==> src/rtl/snn_pkg.sv <==
// Shared types and defaults for the spiking-neuron datapath.
package snn_pkg;

    localparam int SUM_W_DEF   = 19;
    localparam int POT_W_DEF   = 24;
    localparam int SPIKE_CNT_W = 16;

    // Neuron control states; exported on state_dbg for observation.
    typedef enum logic [1:0] {
        INTEGRATE = 2'd0,
        FIRE      = 2'd1,
        REFRAC    = 2'd2
    } lif_state_e;

endpackage

==> src/rtl/lif_update.sv <==
// Combinational membrane update: leak, add the new sum, clamp, compare to threshold.
module lif_update #(
    parameter int SUM_W      = 19,
    parameter int POT_W      = 24,
    parameter int LEAK_SHIFT = 4
) (
    input  logic [POT_W-1:0] v,
    input  logic [SUM_W-1:0] sum,
    input  logic [POT_W-1:0] threshold,
    output logic [POT_W-1:0] v_next,
    output logic             fire
);

    logic [POT_W:0] v_ext;
    logic [POT_W:0] leak;
    logic [POT_W:0] acc;

    // One extra bit catches overflow of the add; leak never exceeds v so no underflow.
    always_comb begin
        v_ext  = {1'b0, v};
        leak   = v_ext >> LEAK_SHIFT;
        acc    = v_ext - leak + {{(POT_W + 1 - SUM_W){1'b0}}, sum};
        v_next = acc[POT_W] ? {POT_W{1'b1}} : acc[POT_W-1:0];
        fire   = (v_next >= threshold);
    end

endmodule

==> src/rtl/lif_neuron.sv <==
// Leaky integrate-and-fire neuron: FSM, refractory counter and spike counter
// around the combinational lif_update datapath.
//
// Handshake: a sample transfers on a rising edge where in_valid && in_ready
// and clear is low. in_ready depends only on state, never on in_valid; a
// sample offered while in_ready is low is not consumed and must be held or
// re-presented by the producer.
module lif_neuron
    import snn_pkg::*;
#(
    parameter int SUM_W         = SUM_W_DEF,
    parameter int POT_W         = POT_W_DEF,
    parameter int LEAK_SHIFT    = 4,
    parameter int REFRAC_CYCLES = 3
) (
    input  logic                   clk,
    input  logic                   rst_n,
    input  logic                   in_valid,
    output logic                   in_ready,
    input  logic [SUM_W-1:0]       sum,
    input  logic [POT_W-1:0]       threshold,
    input  logic                   clear,
    output logic                   spike,
    output logic [POT_W-1:0]       potential,
    output logic                   refractory,
    output logic [SPIKE_CNT_W-1:0] spike_count,
    output lif_state_e             state_dbg
);

    localparam int CNT_W = (REFRAC_CYCLES > 0) ? $clog2(REFRAC_CYCLES + 1) : 1;

    lif_state_e             state_q, state_d;
    logic [POT_W-1:0]       pot_q, pot_d;
    logic [CNT_W-1:0]       cnt_q, cnt_d;
    logic                   spike_q, spike_d;
    logic [SPIKE_CNT_W-1:0] scnt_q, scnt_d;

    logic [POT_W-1:0]       v_next;
    logic                   fire;
    logic                   accept;

    lif_update #(
        .SUM_W      (SUM_W),
        .POT_W      (POT_W),
        .LEAK_SHIFT (LEAK_SHIFT)
    ) u_update (
        .v         (pot_q),
        .sum       (sum),
        .threshold (threshold),
        .v_next    (v_next),
        .fire      (fire)
    );

    assign in_ready    = (state_q == INTEGRATE);
    assign refractory  = (state_q != INTEGRATE);
    assign accept      = in_valid & in_ready & ~clear;
    assign spike       = spike_q;
    assign potential   = pot_q;
    assign spike_count = scnt_q;
    assign state_dbg   = state_q;

    // State, potential, counters and spike pulse registers.
    always_ff @(posedge clk or negedge rst_n) begin
        if (!rst_n) begin
            state_q <= INTEGRATE;
            pot_q   <= '0;
            cnt_q   <= '0;
            spike_q <= 1'b0;
            scnt_q  <= '0;
        end else begin
            state_q <= state_d;
            pot_q   <= pot_d;
            cnt_q   <= cnt_d;
            spike_q <= spike_d;
            scnt_q  <= scnt_d;
        end
    end

    // Next-state logic; clear overrides everything and drops any offered sample.
    always_comb begin
        state_d = state_q;
        pot_d   = pot_q;
        cnt_d   = cnt_q;
        spike_d = 1'b0;
        scnt_d  = scnt_q;
        if (clear) begin
            state_d = INTEGRATE;
            pot_d   = '0;
            cnt_d   = '0;
            scnt_d  = '0;
        end else begin
            case (state_q)
                INTEGRATE: begin
                    if (accept) begin
                        if (fire) begin
                            pot_d   = '0;
                            state_d = FIRE;
                            spike_d = 1'b1;
                            scnt_d  = (scnt_q == {SPIKE_CNT_W{1'b1}}) ? scnt_q : scnt_q + 1'b1;
                        end else begin
                            pot_d = v_next;
                        end
                    end
                end
                FIRE: begin
                    if (REFRAC_CYCLES == 0) begin
                        state_d = INTEGRATE;
                    end else begin
                        state_d = REFRAC;
                        cnt_d   = CNT_W'(REFRAC_CYCLES);
                    end
                end
                REFRAC: begin
                    if (cnt_q <= CNT_W'(1)) begin
                        state_d = INTEGRATE;
                        cnt_d   = '0;
                    end else begin
                        cnt_d = cnt_q - 1'b1;
                    end
                end
                default: begin
                    state_d = INTEGRATE;
                    cnt_d   = '0;
                end
            endcase
        end
    end

endmodule

==> config.mk <==
export PLATFORM = ihp-sg13g2
export DESIGN_NAME = lif_neuron
export DESIGN_NICKNAME = d
export VERILOG_FILES = /design/src/rtl/snn_pkg.sv /design/src/rtl/lif_update.sv /design/src/rtl/lif_neuron.sv
export SDC_FILE = /design/constraint.sdc
export NUM_CORES = 1
export LEC_CHECK = 0
export BUFFER_PORTS_ARGS = -buffer_cell sg13g2_buf_4
export CELL_PAD_IN_SITES_DETAIL_PLACEMENT = 0
export CELL_PAD_IN_SITES_GLOBAL_PLACEMENT = 1
export CORE_AREA = 20 20 159 176
export DETAILED_ROUTE_END_ITERATION = 8
export DIE_AREA = 0 0 179 196
export MAX_ROUTING_LAYER = Metal4
export PLACE_DENSITY = 0.94
export SLEW_MARGIN = 10
export SYNTH_ARGS = -nofsm -noshare
export SYNTH_HDL_FRONTEND = slang
export SYNTH_SLANG_ARGS = --single-unit
==> constraint.sdc <==
create_clock -name clk -period 5.6 [get_ports clk]
set_clock_uncertainty 0.2 [all_clocks]
set_input_delay 0.28 -clock clk [delete_from_list [all_inputs] [get_ports clk]]
set_output_delay 0.28 -clock clk [all_outputs]
set_load 0.01 [all_outputs]
==> metrics.txt, run 1 <==
post-synthesis average cell area=11.9 µm²; Max Slew Vio Count=0; die outline area=35,100 µm²; WL final=22.6 mm; # DRC=0; clock period minus final worst setup slack=4.20 ns; total vias in the final route=6,041; Worst Path Max Fanout=8; Crit path buffers/inverters=3; pin slew with the least headroom to its limit=0.530 ns; Total Neg Setup Slack=0 ns; remaining global-route overflow=0; worst hold margin=0.109 ns; final clock period utilization by the worst path=74.9%; synthesized area=10,200 µm²; CTS H-Tree Depth=3; fraction of synthesized cell area taken by the top area cell type=21.5%; TAP cells=0; footprint of the multi-input gates=7090 µm²; setup repair bufs after CTS=0; chip height=196 µm; post-synthesis cell count=859; Worst path slowest cell=sg13g2_o21ai_1; initial drt markers=288; antenna violations before repair=0; ratio of cells with drive above 1 in the final layout=13.4%; IO buf count=91; IR drop worst, VDD=3.90 mV; max_cap viols=0; boundary pin count=92; Sink Count=45; Cell Rows=40; worst endpoint data arrival time=4.04 ns; worst setup path class=register to register; buffer depth of the longest clock path=2; GR Layer Usage Metal3=13.4%; GP Congestion=0.632; antenna diode count=0; total setup violations reported at the end of the flow=0; number of distinct library cells after synthesis=39; class of the most critical hold timing path=register to register; RSZ-0062 raised after global routing=no; synthesis-stage register bit count=45; Commonest cells post-synth=sg13g2_nand2_1, sg13g2_nor2_1, sg13g2_o21ai_1; max-fanout violation count=0; HPWL reported at the end of detailed placement=18.8 mm; first-pass detailed-route iteration total=4; routed wirelength normalized by instance count=24.0 µm; net total in the final layout=986; top-count cell post-synth=sg13g2_nand2_1; delay-heaviest family, CP=compound AO/OA/AOI/OAI gates; Vias per Instance=6.43; endpoints failing hold=0; floorplan core area=21,000 µm²; clock latency of the later-clocked register in the worst-skew pair=0.18 ns; initial standard-cell utilization of the core=48.8%; floorplan die width=179 µm; global-route wire length before repair=35.6 mm; CTS Buf Count=9; GRT Metal4 Usage=0%; largest area contributor in the netlist=sg13g2_dfrbpq_1; Sequential Area=2200 µm²; sequential area share after synthesis=21.5%; GR peak layer=Metal2; Clk Tree Root Cell=sg13g2_buf_8; main flop type after synthesis=sg13g2_dfrbpq_1; number of global-route vias before repair=5,753; critical path's largest stage delay=0.30 ns; kind of start point of the critical path=register; cell-by-cell trace of the critical path=buf_1, xnor2_1, xnor2_1, xnor2_1, nor4_2, nand3b_1, o21ai_1, mux2_1, nor3_2, o21ai_1, nor4_2, a221oi_1, a21o_1, a22oi_1, a21o_1, nand3_1, nand2_2, buf_1, buf_1, o21ai_1; fillcell total=1,286; layout-stage area growth over the synthesis result=12.0%; leading cell types by total area after synthesis=sg13g2_dfrbpq_1, sg13g2_xnor2_1, sg13g2_o21ai_1, sg13g2_nand2_1, sg13g2_nor2_1; number of gates resized after CTS=0; yosys synthesis warning count=1; total track usage=11.8%; power per unit of standard cell area=249 nW/µm²; largest net degree at the start of global routing=9; post-synth net total=906; run status=completed; crit path capture type=register; number of hold buffers added after CTS=0; count of antenna-violating nets left after detailed routing=0; clock-pin slew reported for the worst setup and hold paths after clock tree synthesis=0.03 ns; clock tree from TritonCTS=built; Static Leakage=640 nW; Max-Slew Margin vs Limit=78.9%; global-route Metal2 utilization=21.7%; required time at the endpoint of the critical path=5.45 ns; Max Fclk=238 MHz
## metal layers
metal / routed length, µm / vias to the layer above
Metal5: 0 / -
Metal4: 616 / 0
Metal3: 9900 / 136
Metal2: 12100 / 2784
Metal1: - / 3121
## worst reg2reg max path, delay by kind of cell (launching register included)
family | cells | stage delay, ns
flops | 1 | 0.24
xor+xnor | 3 | 0.57
simple gates | 6 | 1.12
compound gates | 7 | 1.16
buf+inv | 3 | 0.52
mux | 1 | 0.25
## stage by stage
stage	instance area (µm²)	worst slack [ns]	power [mW]	instances	utilization (%)
6_report	11500	1.40	2.86	940	54.6
5_1_grt	11500	1.05	3.08	940	54.6
4_1_cts	11500	1.42	2.83	940	54.6
3_5_place_dp	11200	1.44	2.62	928	53.5
3_3_place_gp	11200	1.58	2.60	928	53.5
2_1_floorplan	10200	2.38	2.21	859	-
## state kept, by name, summed over array words and instances, names as in the netlist
register / count
cnt_q: 2
potential: 24
spike: 1
spike_count: 16
state_dbg: 2
## area by class of cell
cell class                 instances  share of cell area [%]
multi-input combinational        695                    61.9
sequential                        45                    19.2
timing repair buffer             131                    14.1
inverter                          57                    2.77
clock buffer                       9                    1.85
clock inverter                     3                   0.143
## final timing paths
check | end | cells past startpoint | start | slack [ns]
setup / recovery | potential[13] | 20 | potential[8] | 1.40
hold / removal | cnt_q[1] | 2 | cnt_q[0] | 0.11
setup reg to reg | potential[13] | 20 | potential[8] | 1.40
hold reg to reg | cnt_q[1] | 2 | cnt_q[0] | 0.11
max in group asynchronous | potential[2] | 5 | rst_n | 4.26
min in group asynchronous | state_dbg[0] | 2 | rst_n | 0.30
## cells in the final DEF (no fill, tap or decap), types with 16 or more instances in the layout
| cell type | n |
|---|---|
| sg13g2_a22oi_1 | 16 |
| sg13g2_a21oi_1 | 60 |
| sg13g2_xor2_1 | 19 |
| sg13g2_and2_1 | 23 |
| sg13g2_a221oi_1 | 22 |
| sg13g2_inv_1 | 58 |
| sg13g2_xnor2_1 | 64 |
| sg13g2_mux2_1 | 17 |
| sg13g2_nand3_1 | 27 |
| sg13g2_nor2b_1 | 18 |
| sg13g2_o21ai_1 | 88 |
| sg13g2_nor2_1 | 95 |
| sg13g2_dfrbpq_1 | 45 |
| sg13g2_buf_1 | 40 |
| sg13g2_or2_1 | 18 |
| sg13g2_buf_4 | 91 |
| sg13g2_nor3_1 | 19 |
| sg13g2_nand2_1 | 97 |
| sg13g2_nor4_1 | 19 |
| sg13g2_a21o_1 | 19 |
## cells by family after synthesis
kind of cell              synth area share (%)
xor gates and xnor gates                  11.8
DFF                                       21.5
muxes                                     3.01
AOI/OAI and AO/OA                         21.0
buffers and inverters                     9.12
and+or+nand+nor                           33.5
## report_power, final
part	switching, mW	internal (mW)	total (mW)
Clock	0.0800	0.120	0.200
Combinational	1.25	0.808	2.06
Sequential	0.0655	0.532	0.598
(Power assumes the default switching activity.)
==> run 2, diff against run 1 <==
- CORE_AREA: 20 20 159 176 -> 20 20 165 183
- DIE_AREA: 0 0 179 196 -> 0 0 185 203
- PLACE_DENSITY: 0.94 -> 0.88
- clock period: 5.6 -> 3.9 ns (I/O delays scaled with it)
==> run 2 against run 1 <==
  * Global-route usage shrank 0.43 points
  * Sequential share of layout area shrank 0.31 points
  * Highest routed layer unchanged
  * Non-clock buffer count grew 24
  * Largest power group unchanged
  * Die area grew 7.0%
  * Critical path depth grew 1
  * Combinational power grew 47%
  * Flip-flop and latch count is the same
  * Routed wire length grew 3.7%
  * Power grew 46%
  * Via count grew 0.36%
==> metrics.txt, run 2 (synthesized netlist as in run 1, its figures left out) <==
worst setup path class=register to register; IR drop worst, VDD=9.92 mV (+150%); length of routed Metal3 wiring=9.94 mm (+0.43%); Clk Tree Root Cell=sg13g2_buf_8; required time at the endpoint of the critical path=3.76 ns (-1.69 ns); total vias in the final route=6,063 (+0.36%); remaining global-route overflow=0 (unchanged); floorplan core area=22,900 µm² (+9.4%); initial standard-cell utilization of the core=44.6% (-4.2 points); chip height=203 µm (+3.6%); Finished Cell Area=11,600 µm² (+1.7%); part of the total power dissipated in the clock network=7.3% (+0.3 points); net switching power figure=2.03 mW (+45%); worst endpoint data arrival time=3.48 ns (-0.56 ns); clock latency of the later-clocked register in the worst-skew pair=0.18 ns (about the same); P_int=2.15 mW (+48%); Max Fclk=276 MHz (+16%); RSZ-0062 raised after global routing=no; Max-Slew Margin vs Limit=81.9% (+3.1 points); antenna violations before repair=0 (unchanged); CTS Buf Count=9 (unchanged); final clock period utilization by the worst path=93.0% (+18 points); first-pass detailed-route iteration total=7 (+3); kind of start point of the critical path=register; number of global-route vias before repair=5,885 (+2.3%); Max Slew Vio Count=0 (unchanged); Cell Rows=42 (+5.0%); clock-pin slew reported for the worst setup and hold paths after clock tree synthesis=0.03 ns (about the same); clock tree from TritonCTS=built; Worst Path Max Fanout=7 (-1); worst reg2reg startpoint=potential[8]; Total Neg Setup Slack=0 ns (unchanged); wire length on Metal4=986 µm (+60%); TAP cells=0 (unchanged); commonest non-fill, non-tap cells in the layout=sg13g2_nand2_1, sg13g2_nor2_1, sg13g2_buf_4; switching part of the total power=48.5% (-0.36 points); fillcell total=1,457 (+13%); Sequential Area=2200 µm² (unchanged); class of the most critical hold timing path=input port to register; footprint of the multi-input gates=7090 µm² (unchanged); depth of the worst hold-timing path=3 (+1); boundary pin count=92 (unchanged); run status=completed; GP Congestion=0.641 (+1.5%); total track usage=11.4% (-0.43 points); DP Area=11,300 µm² (+0.79%); layout-stage area growth over the synthesis result=13.8%; WL final=23.4 mm (+3.7%); antenna diode count=0 (unchanged); endpoint of the most critical register-to-register path=spike_count[3]; flip-flop count of the largest register, all copies and words added=24 (unchanged); utilization after layout=50.8% (-3.8 points); Static Leakage=747 nW (+17%); number of placed instances with taps included=940 (+1.3%); Worst Hold Endpoint=potential[23]; most common library cell in the layout ignoring fill and taps=sg13g2_nand2_1; floorplan die width=185 µm (+3.4%); worst reg-to-reg path cell count=21 (+5.0%); startpoint of the lowest-slack hold path=threshold[23]; max_cap viols=0 (unchanged); initial drt markers=295 (+2.4%); endpoints failing hold=0 (unchanged); Tot Pwr=4.18 mW (+46%); largest net degree at the start of global routing=9 (unchanged); power per unit of standard cell area=359 nW/µm² (+44%); # DRC=0 (unchanged); count of placed standard cells in the final layout, fillers left out=964 (+2.6%); HPWL reported at the end of detailed placement=19.4 mm (+3.2%); buffer depth of the longest clock path=2 (unchanged); clock period minus final worst setup slack=3.63 ns (-0.570 ns); total setup violations reported at the end of the flow=0 (unchanged); crit path capture type=register; count of antenna-violating nets left after detailed routing=0 (unchanged); portion of total power attributed to combinational logic=72.3% (+0.2 points); pin slew with the least headroom to its limit=0.453 ns (-0.0769 ns); die outline area=37,600 µm² (+7.0%); part of the power in registers=20.4% (-0.5 points); max-fanout violation count=0 (unchanged); Register-to-Register Setup Slack=0.27 ns (-1.13 ns); Sink Count=45 (unchanged); ratio of cells with drive above 1 in the final layout=13.5% (+0.081 points); wire length on Metal2=12.5 mm (+3.5%); routed wirelength normalized by instance count=24.3 µm (+1.1%); global-route wire length before repair=36.6 mm (+2.8%); Vias per Instance=6.29 (-2.1%); net total in the final layout=1,010 (+2.4%); CTS H-Tree Depth=3 (unchanged); IO buf count=91 (unchanged)
run 2: layer usage:
| layer | global-route usage (%) | vias to the layer above | part of all wire [%] |
|---|---|---|---|
| Metal1 | - | 3179 | - |
| Metal2 | 21.1 | 2731 | 53 |
| Metal3 | 12.6 | 153 | 42 |
| Metal4 | 0.153 | 0 | 4.2 |
| Metal5 | - | - | 0 |
run 2: worst max-delay path by stage:
stage                              from              end  slack [ns]
after global placement    potential[12]     potential[8]        0.31
after CTS                  potential[9]   spike_count[3]        0.17
after global routing      potential[13]   spike_count[3]        0.01
final                      potential[8]   spike_count[3]        0.27
after detailed placement         sum[8]   spike_count[3]        0.16
after floorplan            potential[8]  spike_count[11]        0.68
run 2: worst max-delay path, stage by stage, from the launching register on:
cell	delay (ns)
sg13g2_dfrbpq_1	0.24
sg13g2_xnor2_1	0.12
sg13g2_xnor2_1	0.22
sg13g2_xnor2_1	0.14
sg13g2_buf_2	0.11
sg13g2_nor4_2	0.21
sg13g2_nand3b_1	0.18
sg13g2_o21ai_1	0.15
sg13g2_buf_1	0.11
sg13g2_mux2_1	0.18
sg13g2_nor3_2	0.09
sg13g2_o21ai_1	0.08
sg13g2_nor4_2	0.18
sg13g2_a221oi_1	0.14
sg13g2_a21o_1	0.15
sg13g2_a22oi_1	0.16
sg13g2_a21o_1	0.17
sg13g2_nand4_1	0.11
sg13g2_buf_1	0.15
sg13g2_buf_1	0.15
sg13g2_nor3_2	0.09
sg13g2_mux2_1	0.18
run 2: power groups by stage:
stage               sequential, mW  clock, mW  combinational (mW)
detailed placement           0.863          0                2.93
CTS                          0.857      0.309                2.95
floorplan                    0.817          0                2.36
global route                 0.870      0.326                3.36
global placement             0.862          0                2.92
finish                       0.855      0.305                3.02
run 2: through the flow:
stage                     hold slack (ns)  setup slack [ns]
after floorplan                    0.0788             0.675
after global placement             0.0866             0.312
after detailed placement           0.0939             0.161
after CTS                         0.00237             0.169
after global routing              0.00380            0.0142
final                              0.0104             0.274
run 2: timing repair:
item,CTS,global route
resized for setup,0,1
setup buffers,0,11
hold endpoints to repair,3,0
hold buffers,1,0
setup endpoints to repair,0,17
run 2: final cells by class:
class	instances	area share (%)
clock inverters	3	0.140
multi-input cells	695	60.9
clock buffers	9	1.82
inverters	57	2.73
flip-flops and latches	45	18.9
repair buffers	155	15.5
